`src/rtl/regfile_loader.sv`:
```
// Byte-stream loader for the CPU register file: assembles little-endian words
// and writes them to FIRST_REG..LAST_REG, stalling the CPU while active.
module regfile_loader #(
  parameter int unsigned FIRST_REG = 1,
  parameter int unsigned LAST_REG  = 31
) (
  input  logic        clk,
  input  logic        rst_n,
  input  logic        start,
  input  logic        abort,
  input  logic        in_valid,
  input  logic [7:0]  in_data,
  output logic        in_ready,
  output logic [4:0]  rw,
  output logic [31:0] busw,
  output logic        we,
  output logic        busy,
  output logic        cpu_stall,
  output logic        done
);

  typedef enum logic [1:0] {IDLE, RECV, WRITE, DONE} state_t;

  localparam logic [4:0] FIRST_IDX = FIRST_REG[4:0];
  localparam logic [4:0] LAST_IDX  = LAST_REG[4:0];

  state_t      state, state_nxt;
  logic [4:0]  idx;
  logic [1:0]  byte_cnt;
  // Only the first three bytes are buffered; the fourth goes straight to busw.
  logic [23:0] word;
  logic        xfer;

  assign xfer = in_valid && (state == RECV);

  always_comb begin
    state_nxt = state;
    case (state)
      IDLE:    if (start) state_nxt = RECV;
      RECV:    if (xfer && byte_cnt == 2'd3) state_nxt = WRITE;
      WRITE:   state_nxt = (idx == LAST_IDX) ? DONE : RECV;
      DONE:    state_nxt = IDLE;
      default: state_nxt = IDLE;
    endcase
    if (abort) state_nxt = IDLE;
  end

  always_ff @(posedge clk or negedge rst_n) begin
    if (!rst_n) begin
      state    <= IDLE;
      idx      <= '0;
      byte_cnt <= '0;
      word     <= '0;
      rw       <= '0;
      busw     <= '0;
    end else begin
      state <= state_nxt;
      if (!abort) begin
        case (state)
          IDLE: begin
            if (start) begin
              idx      <= FIRST_IDX;
              byte_cnt <= '0;
            end
          end
          RECV: begin
            if (xfer) begin
              byte_cnt <= byte_cnt + 2'd1;
              case (byte_cnt)
                2'd0: word[7:0]   <= in_data;
                2'd1: word[15:8]  <= in_data;
                2'd2: word[23:16] <= in_data;
                default: begin
                  rw   <= idx;
                  busw <= {in_data, word};
                end
              endcase
            end
          end
          WRITE: begin
            if (idx != LAST_IDX) begin
              idx      <= idx + 5'd1;
              byte_cnt <= '0;
            end
          end
          default: ;
        endcase
      end
    end
  end

  // we/done decode the state register; abort suppresses them in its own cycle.
  always_comb begin
    in_ready  = (state == RECV);
    we        = (state == WRITE) && !abort;
    done      = (state == DONE) && !abort;
    busy      = (state == RECV) || (state == WRITE);
    cpu_stall = busy;
  end

endmodule
```
`config.mk`:
```
export PLATFORM = ihp-sg13g2
export DESIGN_NAME = regfile_loader
export DESIGN_NICKNAME = d
export VERILOG_FILES = /design/src/rtl/regfile_loader.sv
export SDC_FILE = /design/constraint.sdc
export NUM_CORES = 1
export LEC_CHECK = 0
export ABC_AREA = 1
export BUFFER_PORTS_ARGS = -buffer_cell sg13g2_buf_1
export CORE_UTILIZATION = 50
export DETAILED_ROUTE_END_ITERATION = 12
export PLACE_DENSITY = 0.88
export SYNTH_ARGS = -nofsm -noshare
export SYNTH_HDL_FRONTEND = slang
export SYNTH_SLANG_ARGS = --single-unit
```
`constraint.sdc`:
```
create_clock -name clk -period 1.1 [get_ports clk]
set_clock_uncertainty 0.2 [all_clocks]
set_input_delay 0.055 -clock clk [delete_from_list [all_inputs] [get_ports clk]]
set_output_delay 0.055 -clock clk [all_outputs]
set_load 0.05 [all_outputs]
```
; ---- After elaboration in Yosys (flattened, before gate mapping)
; Cells that the tools add are included.
[op_classes]
add_sub_neg = 2
n_eq_ne = 13
n_mux = 12
n_bitwise = 2
reduce_logical = 18
[op_table]
columns = op, count
row1 = $reduce_and 4->1, 5
row2 = $mux 2, 7
row3 = $mux 5, 2
row4 = $pmux 5 s2, 1
row5 = $eq 2x2->1 const B, 4
row6 = $pmux 2 s4, 1
row7 = $pmux 2 s3, 1
row8 = $add 5x1->5 const B, 1
row9 = $eq 5x5->1 const B, 1
row10 = $ne 5x5->1 const B, 1
row11 = $reduce_and 5->1, 1
row12 = $eq 2x1->1 const B, 2
row13 = $logic_and 1x1->1, 4
row14 = $logic_not 2->1, 2
row15 = $ne 2x2->1 const B, 2
row16 = $ne 3x2->1 const B, 1
row17 = $ne 3x3->1 const B, 1
row18 = $reduce_bool 3->1, 1
row19 = $reduce_or 3->1, 1
row20 = $add 2x1->2 const B, 1
row21 = $ne 2x1->1 const B, 1
row22 = $not 1->1, 2
row23 = $reduce_and 2->1, 1
row24 = $reduce_bool 2->1, 1
row25 = 2 further kinds, 2
[totals]
regBits = 70
inputBits = 13
output_inout_bits = 42
word_cells = 55

; ---- Depth between registers and ports, before layout
; Gate-level depths: netlist of run 1.
[logic_depth]
ltp_word = 6
ltp_mapped = 8
mapped_depth_nobuf = 6

; ---- Worst setup path after synthesis of run 1
; No wires, ideal clock.
[synth_path]
path_kind = flip-flop to flip-flop
startpoint = reg state[0]
endpoint = reg idx[0]
setup_time_ps = 126
t_arrival_ps = 932
slack_ps = -158
path_stages_with_launch = 6
period_less_slack_ps = 1258
path_cell_list = dfrbpq_1 inv_4 nand2_1 nor2_1 and3_1 a21oi_1
[synth_via]
elab_chain_len = 3
elab_cells_between_ends = 7
[synth_rtl]
columns = item, line
row1 = start: declaration, 27  ; state_t state, state_nxt;
row2 = start signal: assignment, 57  ; state <= state_nxt;
row3 = $eq 2x2->1 or $logic_not 2->1 (tied branches), 59  ; case (state)
row4 = $ne 2x2->1 (no source line) or $reduce_bool 2->1 (tied branches), --
row5 = $reduce_and 4->1 (no source line), --
row6 = end signal: assignment, 82  ; idx <= idx + 5'd1;
row7 = end: declaration, 28  ; logic [4:0] idx;
; Parallel ways exist; a longest one is shown, timed or not.
; A chain may end at the register's enable or synchronous reset.

; ---- Final worst setup path of run 1
[layout_path]
startpoint = reg state[1]
endpoint = reg word[1]
[layout_via]
elab_chain_len = 3
[layout_rtl]
columns = item, line
row1 = $eq 2x1->1 *, "34, 59"
row2 = $logic_and 1x1->1, 34  ; assign xfer = in_valid && (state == RECV);
row3 = $reduce_and 4->1 (no source line) *, --
row4 = end signal: assignment, 70  ; 2'd0: word[7:0] <= in_data;
row5 = end: declaration, 31  ; logic [23:0] word;
; Every way passes the cells marked *; elsewhere a longest branch is shown, timed or not.

==> impl_metrics.csv, run 1 <==
group,metric,value,unit
synthesis,ys_ff_latch,70,
run_status,violations,"hold timing, fanout limit, setup timing",
die,n_tap_cell,0,
synthesis,yosys-top-cells-area,"dfrbpq_1, mux2_1, nand2_1",
routing,drt-wirelength-per-cell,31.83,um
synthesis,ys.flop_type,"dfrbpq_1",
run_status,outcome,"complete, but fails checks",
critical_path,crit_required,1.10,ns
sta,worst_pin_slew,0.2696,ns
routing,detail-route-antenna-nets,0,
synthesis,synth_area,0.005343,mm2
die,fp.dieH,138.4,um
clock_tree,cts_sinks,70,
die,rows,26,
clock_tree,clk_latency,0.34,ns
power_and_ir_drop,vdd_ir_drop_max,0.01936,V
clock_tree,cts_buffers,17,
layout,layout-drive-gt1-share,20.92,%
layout,area_delta_synth_final,38.20,%
critical_path,cp-start-kind,"flip-flop",
critical_path,critPathKind,"reg -> reg",
die,start_util,52.93,%
synthesis,yosysMostFrequentCell,"dfrbpq_1",
die,core_region_area,0.01010,mm2
clock_tree,cts.htree.levels,4,
routing,dr_wl_metal3,5243,um
sta,drv_fanout,1,
routing,avgViaCountPerCell,6.531,
worst_hold_path,hold_path.class,"in -> reg",
routing,wl_metal2,6798,um
synthesis,synth.yosys.seq_area_share,64.18,%
sta,hold_violations,3,
power_and_ir_drop,p_leak,242.6,nW
routing,routed_wl,13850,um
routing,first_pass_iters,5,
synthesis,yosysTopAreaCell,"dfrbpq_1",
place,io_buffers,54,
clock_tree,cts_tree,"built",
routing,wl_metal4,1782,um
critical_path,critPathMaxFanout,7,
routing,drc_errors,0,
critical_path,cp.arrival,1.33,ns
critical_path,cp-end-kind,"flip-flop",
sta,min_period,1.331,ns
clock_tree,clk_path_buf_depth,2,
routing,vias,2841,
sta,final.setup.worst_slack,-0.2306,ns
grt,antenna_found_initial,0,
power_and_ir_drop,p_per_area,1198,mW/mm2
sta,finalSetupViolCount,75,
synthesis,syn_nets,277,
synthesis,syn_avg_cell_area,20.24,um2
place,globalplace.congestion,0.5321,
sta,rsz0062_at_grt,"yes",
grt,grt_pass1_vias,2626,
die,die-area,0.01915,mm2
synthesis,yosys_warnings,1,
grt,grt_pass1_wl,18670,um
sta,drv_slew,0,
die,die_w,138.4,um
sta,finalCritPeriodShare,121.0,%
grt,grt_max_degree,17,
synthesis,yosysTopAreaCellShare,64.18,%
die,ioPinCount,55,
routing,drt_iter0_drc,290,
synthesis,netlist_instances,264,
synthesis,ys_types,21,
place,dp_hpwl,7456,um
clock_tree,ctsRootBufferMaster,"buf_4",
power_and_ir_drop,finalPower,8.848,mW
clock_tree,clkTransAtPathRegs,0.04,ns
sta,slew_headroom,89.25,%
sta,timing.fmax,751.5,MHz
run,maxCapViolations,0,
sta,whs,-0.07016,ns
grt,grt_util_all_layers,9.000,%
synthesis,synth_commonest_cells,"dfrbpq_1, nand2_1, o21ai_1",
layout,antenna_cells,0,
layout,nNetsFinal,435,
grt,overflow,0,
==> repair_timing <==
action                     in CTS  in global routing
setup buffers                  21                 18
setup endpoints to repair      70                 75
resized for setup              51                 18
hold buffers                    9                  2
pin swaps                      17                 14
hold endpoints to repair       64                 16
==> registers in the layout, summed over array words and instances (netlist names) <==
name	cells
busw	32
word	24
idx	5
rw	5
byte_cnt	2
state	2
==> power breakdown <==
group	total (mW)	internal, mW	switching, mW
clock	1.95	1.17	0.773
combinational	2.18	0.815	1.36
sequential	4.72	4.42	0.300
==> cell type report <==
type	count	area (um2)
Multi-Input combinational cell	159	1657
Clock buffer	22	428.2
Inverter	21	141.5
Timing Repair Buffer	153	1669
Clock inverter	10	54.43
Sequential cell	70	3435
Fill cell	367	2711
==> layer usage <==
metal | global-route usage [%] | share of wire [%]
Metal3 | 12.74 | 38
Metal4 | 1.043 | 13
Metal2 | 23.76 | 49
Metal5 | 0 | 0.15
==> cells in the final DEF (no fill, tap or decap), drive strengths merged <==
cell / count
buf: 164
dfrbpq: 70
nand2: 58
o21ai: 38
inv: 31
mux2: 25
dlygate4sd3: 11
nor2: 11
nand3: 8
nand4: 6
nor3: 6
a21oi: 4
and2: 1
xnor2: 1
and3: 1
==> path summary, 6_finish.rpt <==
path / start / endpoint / slack [ns] / depth (start not counted)
max: state[1] / word[1] / -0.23 / 8
min: abort / state[0] / -0.07 / 4
max reg2reg: state[1] / word[1] / -0.23 / 8
min reg2reg: rw[0] / rw[0] / 0.09 / 2
max in group asynchronous: rst_n / busw[17] / 0.10 / 4
min in group asynchronous: rst_n / busw[29] / 0.22 / 3
==> cell families after synthesis <==
| kind of cell | Yosys count | share of synthesized area, % |
|---|---|---|
| flops | 70 | 64.18 |
| buf+inv | 35 | 5.942 |
| compound gates | 42 | 7.131 |
| simple gates | 91 | 13.99 |
| xor+xnor | 1 | 0.2716 |
| mux | 25 | 8.489 |
==> worst max-delay path, stage by stage (launching register included) <==
cell	delay [ns]
dfrbpq_2	0.20
inv_4	0.04
nand2_2	0.08
buf_2	0.10
nor2_2	0.06
nand4_1	0.15
buf_2	0.16
buf_8	0.10
o21ai_1	0.10
==> metrics by stage <==
step                      cells  setup WS (ns)  util, %  TNS (ns)  cell area (um2)
after floorplan             264        0.01392        -         0             5354
after global placement      359       -0.04893    60.59   -0.3047             6116
after detailed placement    359       -0.08164    60.59    -1.801             6116
after CTS                   420        -0.1357    71.08    -5.183             7176
after global routing        435        -0.2938    73.15    -17.48             7385
final                       435        -0.2306    73.15    -11.71             7385
(Power assumes the default switching activity.)
==> inputs of run 2 (changes only) <==
CORE_UTILIZATION = 55   (was 50)
GPL_TIMING_DRIVEN = 0   (was default)
PLACE_DENSITY = 0.91   (was 0.88)
clock period = 1.4 ns   (was 1.1 ns; I/O delays follow)
==> run 2 against run 1 <==
  * The flow finishes with violations (fanout limit, setup timing)
  * Worst setup slack improved by 0.20 ns
  * Worst hold slack improved by 0.15 ns
  * Register-to-register slack improved by 0.20 ns
  * Via count fell by 13%
==> impl_metrics.csv, run 2 (same netlist as run 1, synthesis figures left out) <==
group,metric,value,unit
run_status,outcome,"complete, but fails checks",
run_status,violations,"fanout limit, setup timing",
critical_path,cp-start-kind,"flip-flop",
power_and_ir_drop,p_per_area,947.5,mW/mm2
clock_tree,clk_path_buf_depth,2,
critical_path,cp_common_cell,"buf_1",
die,die-area,0.01784,mm2
place,dp_hpwl,7390,um
layout,antenna_cells,0,
clock_tree,cts.htree.levels,4,
layout,nNetsFinal,408,
critical_path,cp_cell_sequence,"inv_4 > nand2_2 > buf_1 > buf_1 > buf_1 > buf_1 > buf_1 > buf_1 > buf_1 > nor2_1 > nand4_1 > nand2_1",
critical_path,crit_required,1.41,ns
routing,vias,2462,
routing,drt_iter0_drc,234,
layout,largest_reg_flops,32,
grt,grt_pass1_vias,2336,
power_and_ir_drop,p_leak,208.0,nW
die,n_tap_cell,0,
critical_path,cp-end-kind,"flip-flop",
sta,finalCritPeriodShare,102.3,%
sta,min_period,1.432,ns
die,ioPinCount,55,
critical_path,slowest_delay,0.21,ns
critical_path,critPathKind,"reg -> reg",
die,start_util,57.75,%
routing,drt-wirelength-per-cell,29.18,um
sta,slew_headroom,89.66,%
routing,detail-route-antenna-nets,0,
clock_tree,clk_latency,0.34,ns
grt,overflow,0,
power_and_ir_drop,vdd_ir_drop_max,0.005578,V
clock_tree,clkTransAtPathRegs,0.04,ns
die,rows,25,
place,globalplace.congestion,0.5220,
routing,avgViaCountPerCell,6.109,
layout,fin_util,74.08,%
die,fp.dieH,133.6,um
routing,first_pass_iters,4,
clock_tree,cts_tree,"built",
critical_path,cp.arrival,1.44,ns
grt,antenna_found_initial,0,
critical_path,critPathMaxFanout,4,
clock_tree,cts_sinks,70,
critical_path,cpMaxStageDelayCell,"dfrbpq_2",
sta,finalSetupViolCount,1,
layout,final_common_cell,"buf_1",
sta,worst_pin_slew,0.2593,ns
layout,area_delta_synth_final,28.29,%
place,io_buffers,54,
power_and_ir_drop,finalPower,6.495,mW
routing,routed_wl,11760,um
layout,layout_common_cells,"buf_1, dfrbpq_1, nand2_1",
routing,drc_errors,0,
layout,reg.largest.list,"busw: 32 flops, word: 24 flops",
layout,layout-drive-gt1-share,13.65,%
die,die_w,133.6,um
critical_path,ff2ff_setup_slack,-0.03,ns
sta,hold_violations,0,
sta,timing.fmax,698.6,MHz
grt,grt_pass1_wl,16260,um
sta,drv_fanout,1,
grt,grt_max_degree,17,
grt,grt_util_all_layers,8.438,%
sta,final.setup.worst_slack,-0.03153,ns
clock_tree,cts_buffers,17,
critical_path,rr_endpoint,"byte_cnt[1]",
run,maxCapViolations,0,
critical_path,r2r_cells,12,
critical_path,r2r_start,"state[1]",
sta,drv_slew,0,
worst_hold_path,hold_path.class,"in -> async",
layout,top_register,"busw",
die,core_region_area,0.009253,mm2
clock_tree,ctsRootBufferMaster,"buf_4",
run 2: cell types whose count changed in the layout (fill, tap and decap cells not counted), moves of 2 or more:
cell	previous run	this run
nor3_2	5	3
buf_8	35	18
nor3_1	1	3
nand2_2	8	1
nor2_2	6	3
buf_2	20	9
nor2_1	5	8
buf_1	101	92
nand2_1	50	57
buf_4	6	10
run 2: repair_timing:
item / CTS / global route
pin swaps: 4 / 8
setup endpoints to repair: 48 / 46
hold endpoints to repair: 40 / 0
hold buffers: 11 / 0
cloned: 0 / 0
setup buffers: 7 / 21
gates resized for setup: 11 / 16
run 2: critical path, delay by kind of cell (launching register included):
kind          cells  cell delay [ns]
simple gates      4             0.38
buf+inv           8             0.50
flops             1             0.21
run 2: per-stage QoR:
stage	hold WS [ns]	cell area (um2)	setup WS [ns]	TNS, ns	std cells
6_report	0.07544	6855	-0.03153	-0.03153	403
3_5_place_dp	0.08159	5880	-0.2774	-2.764	338
3_3_place_gp	0.07617	5735	-0.6685	-45.66	318
2_1_floorplan	-0.03299	5343	0.1423	0	264
5_1_grt	0.08459	6855	-0.1137	-0.3074	403
4_1_cts	0.03439	6584	0.008921	0	383
run 2: worst max path at each step:
stage,start,to,slack (ns),cells past startpoint
6_report,state[1],byte_cnt[1],-0.03,12
4_1_cts,state[0],rw[3],0.009,9
2_1_floorplan,state[0],idx[0],0.14,5
3_5_place_dp,state[0],rw[3],-0.28,9
5_1_grt,state[1],byte_cnt[1],-0.11,12
3_3_place_gp,rst_n,idx[4],-0.67,1
run 2: per-layer routing:
layer   part of all wire (%)  wire length, um  GRT usage (%)  vias to the layer above
Metal4                   5.0              593              0                        3
Metal2                    55             6448          22.65                     1167
Metal1                     -                -              -                     1202
Metal5                  0.19               22              0                        -
Metal3                    40             4694          12.35                       90
run 2: where the power goes:
part	internal [mW]	switching [mW]
Clock	0.882	0.564
Combinational	0.429	0.913
Sequential	3.48	0.229
run 2: layout make-up:
class / instances / area (um2)
Clock inverter: 10 / 54.43
Timing Repair Buffer: 113 / 1065
Clock buffer: 17 / 391.9
Buffer: 13 / 177.8
Inverter: 21 / 128.8
Sequential cell: 70 / 3436
Fill cell: 357 / 2399
Multi-Input combinational cell: 159 / 1600
==> inputs of run 3 (changes only) <==
CORE_MARGIN = 22   (was default)
==> run 3 against run 2 <==
  * Fmax rose by 1.2%
  * Via count grew 6.8%
  * The run still ends with fanout limit, setup timing unresolved
  * Non-clock buffer count rose by 1
  * Sequential cell count stayed put
  * Combinational power is essentially flat
  * Worst setup slack gained 0.017 ns
  * Register-to-register slack improved by 0.02 ns
==> impl_metrics.csv, run 3 (same netlist as run 1, synthesis figures left out) <==
group,metric,value,unit
power_and_ir_drop,p_leak,212.2,nW
die,n_tap_cell,0,
layout,reg.largest.list,"busw: 32 flops, word: 24 flops",
sta,hold_violations,0,
die,fp.dieH,142.6,um
place,dp_hpwl,7954,um
sta,drv_fanout,1,
place,globalplace.congestion,0.5131,
routing,drt_iter0_drc,289,
routing,drt-wirelength-per-cell,32.49,um
routing,avgViaCountPerCell,6.507,
layout,nNetsFinal,409,
routing,wl_metal4,1895,um
die,core_region_area,0.009299,mm2
layout,largest_reg_flops,32,
die,ioPinCount,55,
grt,overflow,0,
routing,dr_wl_metal3,4878,um
die,start_util,57.46,%
power_and_ir_drop,vdd_ir_drop_max,0.01006,V
layout,final_common_cell,"buf_1",
layout,antenna_cells,0,
grt,grt_util_all_layers,8.145,%
grt,grt_pass1_vias,2500,
place,io_buffers,54,
run_status,outcome,"complete, but fails checks",
grt,grt_pass1_wl,17600,um
sta,rsz0062_at_grt,"yes",
critical_path,cp-end-kind,"flip-flop",
sta,slew_headroom,89.68,%
clock_tree,clk_path_buf_depth,2,
sta,min_period,1.414,ns
clock_tree,ctsRootBufferMaster,"buf_4",
run_status,violations,"fanout limit, setup timing",
die,die-area,0.02032,mm2
sta,finalSetupViolCount,2,
layout,fin_util,74.34,%
critical_path,cp-start-kind,"flip-flop",
routing,drc_errors,0,
routing,vias,2629,
critical_path,critPathMaxFanout,8,
routing,routed_wl,13130,um
die,rows,25,
clock_tree,cts_sinks,70,
run,maxCapViolations,0,
critical_path,critPathKind,"reg -> reg",
clock_tree,cts_buffers,17,
clock_tree,cts.htree.levels,4,
layout,fill_cells,334,
clock_tree,clk_latency,0.34,ns
worst_hold_path,hold_path.class,"in -> reg",
layout,top_register,"busw",
place,dpl_worst_slack,-0.2820,ns
clock_tree,clkTransAtPathRegs,0.04,ns
layout,area_delta_synth_final,29.37,%
power_and_ir_drop,finalPower,6.544,mW
grt,antenna_found_initial,0,
layout,layout-drive-gt1-share,14.36,%
sta,drv_slew,0,
sta,worst_pin_slew,0.2587,ns
sta,timing.fmax,707.0,MHz
routing,detail-route-antenna-nets,0,
sta,finalCritPeriodShare,101.0,%
die,die_w,142.6,um
critical_path,crit_required,1.38,ns
routing,first_pass_iters,4,
routing,wl_metal2,6341,um
critical_path,cp.arrival,1.40,ns
layout,layout_common_cells,"buf_1, dfrbpq_1, nand2_1",
sta,final.setup.worst_slack,-0.01442,ns
clock_tree,cts_tree,"built",
power_and_ir_drop,p_per_area,946.7,mW/mm2
grt,grt_max_degree,17,
## run 3: cell count changes in the layout (fill, tap and decap cells not counted), sizes merged
cell and change:
buf -1, dlygate4sd3 +2
## run 3: final timing paths
path	from	to	slack [ns]	cells after the start
worst max-delay path	state[1]	word[8]	-0.01	8
worst min-delay path	abort	word[13]	0.01	6
worst max register to register	state[1]	word[8]	-0.01	8
worst min register to register	rw[2]	rw[2]	0.09	2
max in group asynchronous	rst_n	busw[3]	0.57	5
min in group asynchronous	rst_n	idx[1]	0.03	3
## run 3: where the power goes
| part | internal [mW] | switching (mW) | total [mW] |
|---|---|---|---|
| registers | 3.48 | 0.246 | 3.72 |
| logic | 0.422 | 0.946 | 1.37 |
| clock network | 0.882 | 0.571 | 1.45 |
| total | 4.78 | 1.76 | 6.54 |
## run 3: area by class of cell
type | count | area (um2) | share of cell area [%]
repair buffers | 113 | 1080 | 15.62
clock buffers | 17 | 391.9 | 5.669
clock inverters | 10 | 54.43 | 0.7874
inverters | 21 | 132.5 | 1.916
flip-flops and latches | 70 | 3436 | 49.71
multi-input cells | 159 | 1604 | 23.20
plain buffers | 14 | 214.1 | 3.097
## run 3: worst max-delay path, cell delays in order, from the launching register on
cell	delay, ns
dfrbpq_2	0.21
inv_4	0.04
nand2_2	0.10
nor3_2	0.13
nand3_1	0.09
buf_4	0.11
buf_4	0.09
buf_2	0.13
o21ai_1	0.16
## run 3: repair_timing
action / 4_1_cts / 5_1_grt
resized for setup: 10 / 25
hold buffers: 12 / 1
setup endpoints to repair: 49 / 52
endpoints found under the hold margin: 39 / 7
setup buffers: 2 / 22
pin swaps: 0 / 7
cloned: 0 / 0
## run 3: through the flow
step           setup TNS (ns)  std cells  hold slack [ns]  instance area (um2)
2_1_floorplan               0        264         -0.03299                 5343
3_3_place_gp           -47.62        318          0.07720                 5735
3_5_place_dp           -3.272        340          0.08082                 5895
4_1_cts                     0        381         -0.09288                 6579
5_1_grt                -1.269        404          0.03617                 6913
6_report             -0.01684        404          0.01483                 6913
## run 3: metal layers
metal   GRT usage (%)  up-vias  part of all wire, %
Metal1              -     1206                    -
Metal3          10.91      199                   37
Metal4          1.223        2                   14
Metal5              0        -                0.084
Metal2          22.08     1222                   48
